<file path="src/rtl/dsp_frame_loader.sv">
`default_nettype none
// ============================================================================
// Module      : dsp_frame_loader
// Description : Producer side of the DSPCore sample interface. Gathers
//               CHANNELS words from a valid/ready stream into a shadow buffer
//               and, on each sample_strobe, copies the whole buffer into the
//               live `inputs` array while pulsing `start` for one cycle.
//               Because of this double buffering, `inputs` stays stable while
//               the core processes a sample.
// Ports       : clk, reset        - clock, synchronous active-high reset
//               s_data/s_valid/s_last/s_ready - inbound word stream
//               sample_strobe     - one-cycle sample-rate tick
//               start             - one-cycle "new frame" pulse to DSPCore
//               inputs[CHANNELS]  - live frame presented to DSPCore
//               underrun_cnt      - strobes with no complete frame (saturating)
//               framing_cnt       - frames dropped for s_last misalignment
// Revision    : 1.0 - initial release
// ============================================================================
module dsp_frame_loader #(
    parameter int WIDTH    = 36,
    parameter int CHANNELS = 8,
    parameter int CNT_W    = 16
) (
    input  logic             clk,
    input  logic             reset,
    input  logic [WIDTH-1:0] s_data,
    input  logic             s_valid,
    input  logic             s_last,
    output logic             s_ready,
    input  logic             sample_strobe,
    output logic             start,
    output logic [WIDTH-1:0] inputs [CHANNELS],
    output logic [CNT_W-1:0] underrun_cnt,
    output logic [CNT_W-1:0] framing_cnt
);

    localparam int c_IDX_W = (CHANNELS > 1) ? $clog2(CHANNELS) : 1;
    localparam logic [c_IDX_W-1:0] c_LAST_IDX = c_IDX_W'(CHANNELS - 1);

    localparam logic [0:0] c_ST_FILL = 1'b0;
    localparam logic [0:0] c_ST_FULL = 1'b1;

    logic [0:0]         r_state;
    logic [c_IDX_W-1:0] r_idx;
    logic               r_start;
    logic [CNT_W-1:0]   r_underrun_cnt;
    logic [CNT_W-1:0]   r_framing_cnt;
    logic [WIDTH-1:0]   r_shadow [CHANNELS];
    logic [WIDTH-1:0]   r_inputs [CHANNELS];

    logic w_accept;
    logic w_at_last;
    logic w_framing_err;

    // Ready depends on the state alone, so upstream never sees a comb path
    // from its own valid back to ready.
    assign s_ready       = (r_state == c_ST_FILL);
    assign w_accept      = s_ready && s_valid;
    assign w_at_last     = (r_idx == c_LAST_IDX);
    // Misaligned s_last: either too early, or missing on the final channel.
    assign w_framing_err = w_accept && (w_at_last ? !s_last : s_last);

    always_ff @(posedge clk) begin
        if (reset) begin
            r_state        <= c_ST_FILL;
            r_idx          <= '0;
            r_start        <= 1'b0;
            r_underrun_cnt <= '0;
            r_framing_cnt  <= '0;
            for (int k = 0; k < CHANNELS; k++) begin
                r_shadow[k] <= '0;
                r_inputs[k] <= '0;
            end
        end else begin
            // Every strobe starts the core: a fresh frame if one is ready,
            // otherwise the previous frame is processed again.
            r_start <= sample_strobe;

            if (w_framing_err && (r_framing_cnt != {CNT_W{1'b1}})) begin
                r_framing_cnt <= r_framing_cnt + 1'b1;
            end

            case (r_state)
                c_ST_FILL: begin
                    // A strobe while still filling counts as an underrun, even
                    // when the final word lands this same cycle; that frame
                    // then waits for the next strobe.
                    if (sample_strobe && (r_underrun_cnt != {CNT_W{1'b1}})) begin
                        r_underrun_cnt <= r_underrun_cnt + 1'b1;
                    end
                    if (w_accept) begin
                        // A final-channel word without s_last is dropped.
                        if (!(w_at_last && !s_last)) begin
                            r_shadow[r_idx] <= s_data;
                        end
                        if (w_at_last || s_last) begin
                            r_idx <= '0;
                        end else begin
                            r_idx <= r_idx + 1'b1;
                        end
                        if (w_at_last && s_last) begin
                            r_state <= c_ST_FULL;
                        end
                    end
                end
                c_ST_FULL: begin
                    if (sample_strobe) begin
                        for (int k = 0; k < CHANNELS; k++) begin
                            r_inputs[k] <= r_shadow[k];
                        end
                        r_state <= c_ST_FILL;
                    end
                end
                default: r_state <= c_ST_FILL;
            endcase
        end
    end

    assign start        = r_start;
    assign inputs       = r_inputs;
    assign underrun_cnt = r_underrun_cnt;
    assign framing_cnt  = r_framing_cnt;

endmodule
`default_nettype wire

</file>
<file path="config.mk">
export PLATFORM = asap7
export DESIGN_NAME = dsp_frame_loader
export DESIGN_NICKNAME = d
export VERILOG_FILES = /design/src/rtl/dsp_frame_loader.sv
export SDC_FILE = /design/constraint.sdc
export NUM_CORES = 1
export LEC_CHECK = 0
export CORE_ASPECT_RATIO = 0.5
export CORE_UTILIZATION = 38
export CORNER = BC
export CTS_BUF_LIST = BUFx4_ASAP7_75t_R
export DETAILED_ROUTE_END_ITERATION = 7
export DONT_BUFFER_PORTS = 1
export HOLD_SLACK_MARGIN = 2.0
export PLACE_DENSITY = 0.58
export SYNTH_ARGS = -nofsm -noshare
export SYNTH_HDL_FRONTEND = slang
export SYNTH_SLANG_ARGS = --single-unit
</file>
<file path="constraint.sdc">
# times in ps, capacitances in fF
create_clock -name clk -period 260 [get_ports clk]
set_input_delay 13 -clock clk [delete_from_list [all_inputs] [get_ports clk]]
set_output_delay 13 -clock clk [all_outputs]
set_load 2 [all_outputs]
</file>
==> out/qor.yml <==
outcome:
  status: "complete, no violations"
floorplanning:
  ioPinCount: 363
  die_h_um: 23.70
  fp.dieW_um: 45.39
  rows: 80
  initial_core_util_pct: 38.20
  dieArea_um2: 1076
  core_um2: 936.6
logic_synthesis:
  yosys.area_share.simple_pct: 2.596
  synth-seq-cells: 613
  synth_fa_ha_area_share_pct: 0
  synth_fp_nets: 2769
  synth-compound-area-share_pct: 34.49
  syn_area_um2: 357.8
  synth_xor_area_share_pct: 0.3586
  yosys_warnings: 1
  avgSynthCellArea_um2: 0.1311
  ys.flop_type: "DFFHQNx1"
  synth_cells: 2728
  ys_seq_area_share_pct: 49.96
  synth_cell_types: 30
  async_reset_ff_share_pct: 0
  synth_comb_area_leader: "compound AO/OA/AOI/OAI gates"
grt:
  grt_first_pass_wirelength_um: 13920
  grt_max_degree: 151
  grt-ovfl-total: 0
  grt_usage_pct: 10.65
  grt_pass1_vias: 22072
cells_and_area:
  multi_input_area_um2: 134.1
  final_core_util_pct: 41.82
  layout_common_cells: "613 x INVx1, 613 x DFFHQNx1, 298 x OA211x2"
  syn_to_final_growth_pct: 9.487
  final-seq-area_um2: 178.8
  n_antenna_cell: 0
  nets: 2981
  fillers: 4521
  drive_gt1_share_pct: 36.64
timing:
  timing.slew.headroom_pct: 16.75
  finalCritPeriodShare_pct: 99.72
  finalClockSkew_ps: 5.931
  maxSlewViolCount: 0
  finalSetupTns_ps: 0
  fmax_ghz: 3.857
  fin_crit_ps: 259.3
  holdWs_ps: 12.07
  rsz0062_at_grt: "false"
  worst_pin_slew_ps: 266.4
  hold_violations: 0
  setup_viol: 0
  worst_slack_ps: 0.7332
power:
  power.internal_uw: 5126
  power_density_nw_per_um2: 17150
  clockPowerShare_pct: 39.5
  power.combinational.fraction_pct: 6.1
  seq_power_share_pct: 54.4
  p_sw_share_pct: 23.68
  irDropWorstVdd_uv: 5560
  p_leak_uw: 0.2685
  p_switching_uw: 1590
clocking:
  clock_path_buffers: 3
  clock_latency_ps: 84
  root_buffer: "BUFx4"
  cts_made_buffers: 96
  htree_levels: 3
  cts_tree: "done"
  cts.sinks: 613
  clk_pin_slew_ps: 14
worst_setup_path:
  path_cells: "NAND2x1, BUFx2, BUFx3, OR5x2, BUFx6f, OAI21x1, BUFx2, OA21x2, BUFx2"
  crit_top_cell: "BUFx2"
  required_ps: 336
  worst-path-buf-inv: 5
  critical_path_class: "reg2reg"
  end_kind: "register"
  cp.arrival_ps: 335
  cp-start-kind: "register"
  slowest_delay_ps: 44
  critPathMaxFanout: 54
  crit_family: "buffers and inverters"
  critPathSlowestCell: "DFFHQNx1"
routing:
  drt_iter0_drc: 665
  viasPerCell: 8.032
  drc: 0
  firstDrtPassIters: 5
  vias: 25751
  wl_per_cell_um: 3.061
  drt_wl_total_um: 9813
  detail-route-antenna-nets: 0
run:
  cap_violations: 0
placement:
  gp_congestion: 0.5493
  port_buffers: 0
  place_ws_ps: -11.10
  hpwl_um: 5878
hold_path:
  hold_path.class: "in2reg"
[cell type report]
type | instances | area share [%]
well taps | 201 | 1.496
clock inverters | 17 | 0.2717
repair buffers | 350 | 7.675
multi-input cells | 1264 | 34.24
inverters | 615 | 6.882
flip-flops and latches | 613 | 45.63
clock buffers | 146 | 3.804
[synthesized netlist by cell type (2+ instances only)]
cell type / count / area, um2
BUFx6f: 7 / 1.021
AOI21x1: 4 / 0.4666
AOI211x1: 3 / 0.5249
BUFx3: 20 / 1.750
OR3x2: 2 / 0.2041
OA211x2: 298 / 34.76
AO22x1: 36 / 4.724
AND2x2: 8 / 0.6998
XNOR2x2: 7 / 1.123
OR3x1: 24 / 2.100
BUFx4f: 3 / 0.3499
INVx1: 615 / 26.90
OR4x1: 12 / 1.225
BUFx2: 206 / 15.02
OR5x1: 8 / 0.9331
OA21x2: 256 / 26.13
AO21x1: 296 / 25.89
AND3x1: 12 / 1.050
DFFHQNx1: 613 / 178.8
NAND2x1: 12 / 1.050
OAI21x1: 227 / 26.48
NOR2x1: 10 / 0.8748
OR2x2: 7 / 0.6124
AO32x1: 36 / 4.199
[cell families after synthesis]
logic type,Yosys count
buffers and inverters,851
AOI/OAI and AO/OA,1157
DFF,613
xor gates and xnor gates,8
and+or+nand+nor,99
[metrics by stage]
stage | area [um2] | power [uW] | std cells
final | 391.7 | 6716 | 3206
after global routing | 391.7 | 6878 | 3206
after CTS | 390.7 | 6723 | 3203
after detailed placement | 354.2 | 4002 | 2760
after global placement | 354.2 | 4001 | 2760
after floorplan | 357.8 | 4012 | 2728
[worst min-delay path: stages]
cell and delay [ps]:
BUFx2 11, BUFx2 20, BUFx8 32, AND2x2 23
[flip-flops by register name (all words and copies together), names as in the netlist]
name	cells
framing_cnt	16
inputs	288
r_idx	3
r_shadow	288
r_state	1
start	1
underrun_cnt	16
[power by group through the flow]
stage	registers (uW)	clock network (uW)	logic (uW)
after floorplan	3770	0	243
after global placement	3770	0	228
after detailed placement	3770	0	229
after CTS	3650	2660	406
after global routing	3650	2790	430
final	3650	2650	411
[repair_timing]
item	4_1_cts	5_1_grt
hold endpoints to repair	466	0
hold buffers	280	0
setup buffers	0	0
[layer usage]
| metal | routed length (um) | part of all wire (%) | global-route usage (%) |
|---|---|---|---|
| M7 | 0 | 0 | 0 |
| M6 | 0 | 0 | 0 |
| M5 | 487 | 5.0 | 2.789 |
| M4 | 1056 | 11 | 3.462 |
| M3 | 4859 | 50 | 22.51 |
| M2 | 3409 | 35 | 23.07 |
[worst paths after layout]
| path | start | to | slack (ps) | depth (start not counted) |
|---|---|---|---|---|
| worst min register to register | underrun_cnt[15] | underrun_cnt[15] | 39 | 1 |
| worst max register to register | r_state | r_shadow[6][2] | 0.7 | 9 |
| worst min-delay path | sample_strobe | start | 12 | 4 |
| worst max-delay path | r_state | r_shadow[6][2] | 0.7 | 9 |
(Power assumes the default switching activity.)
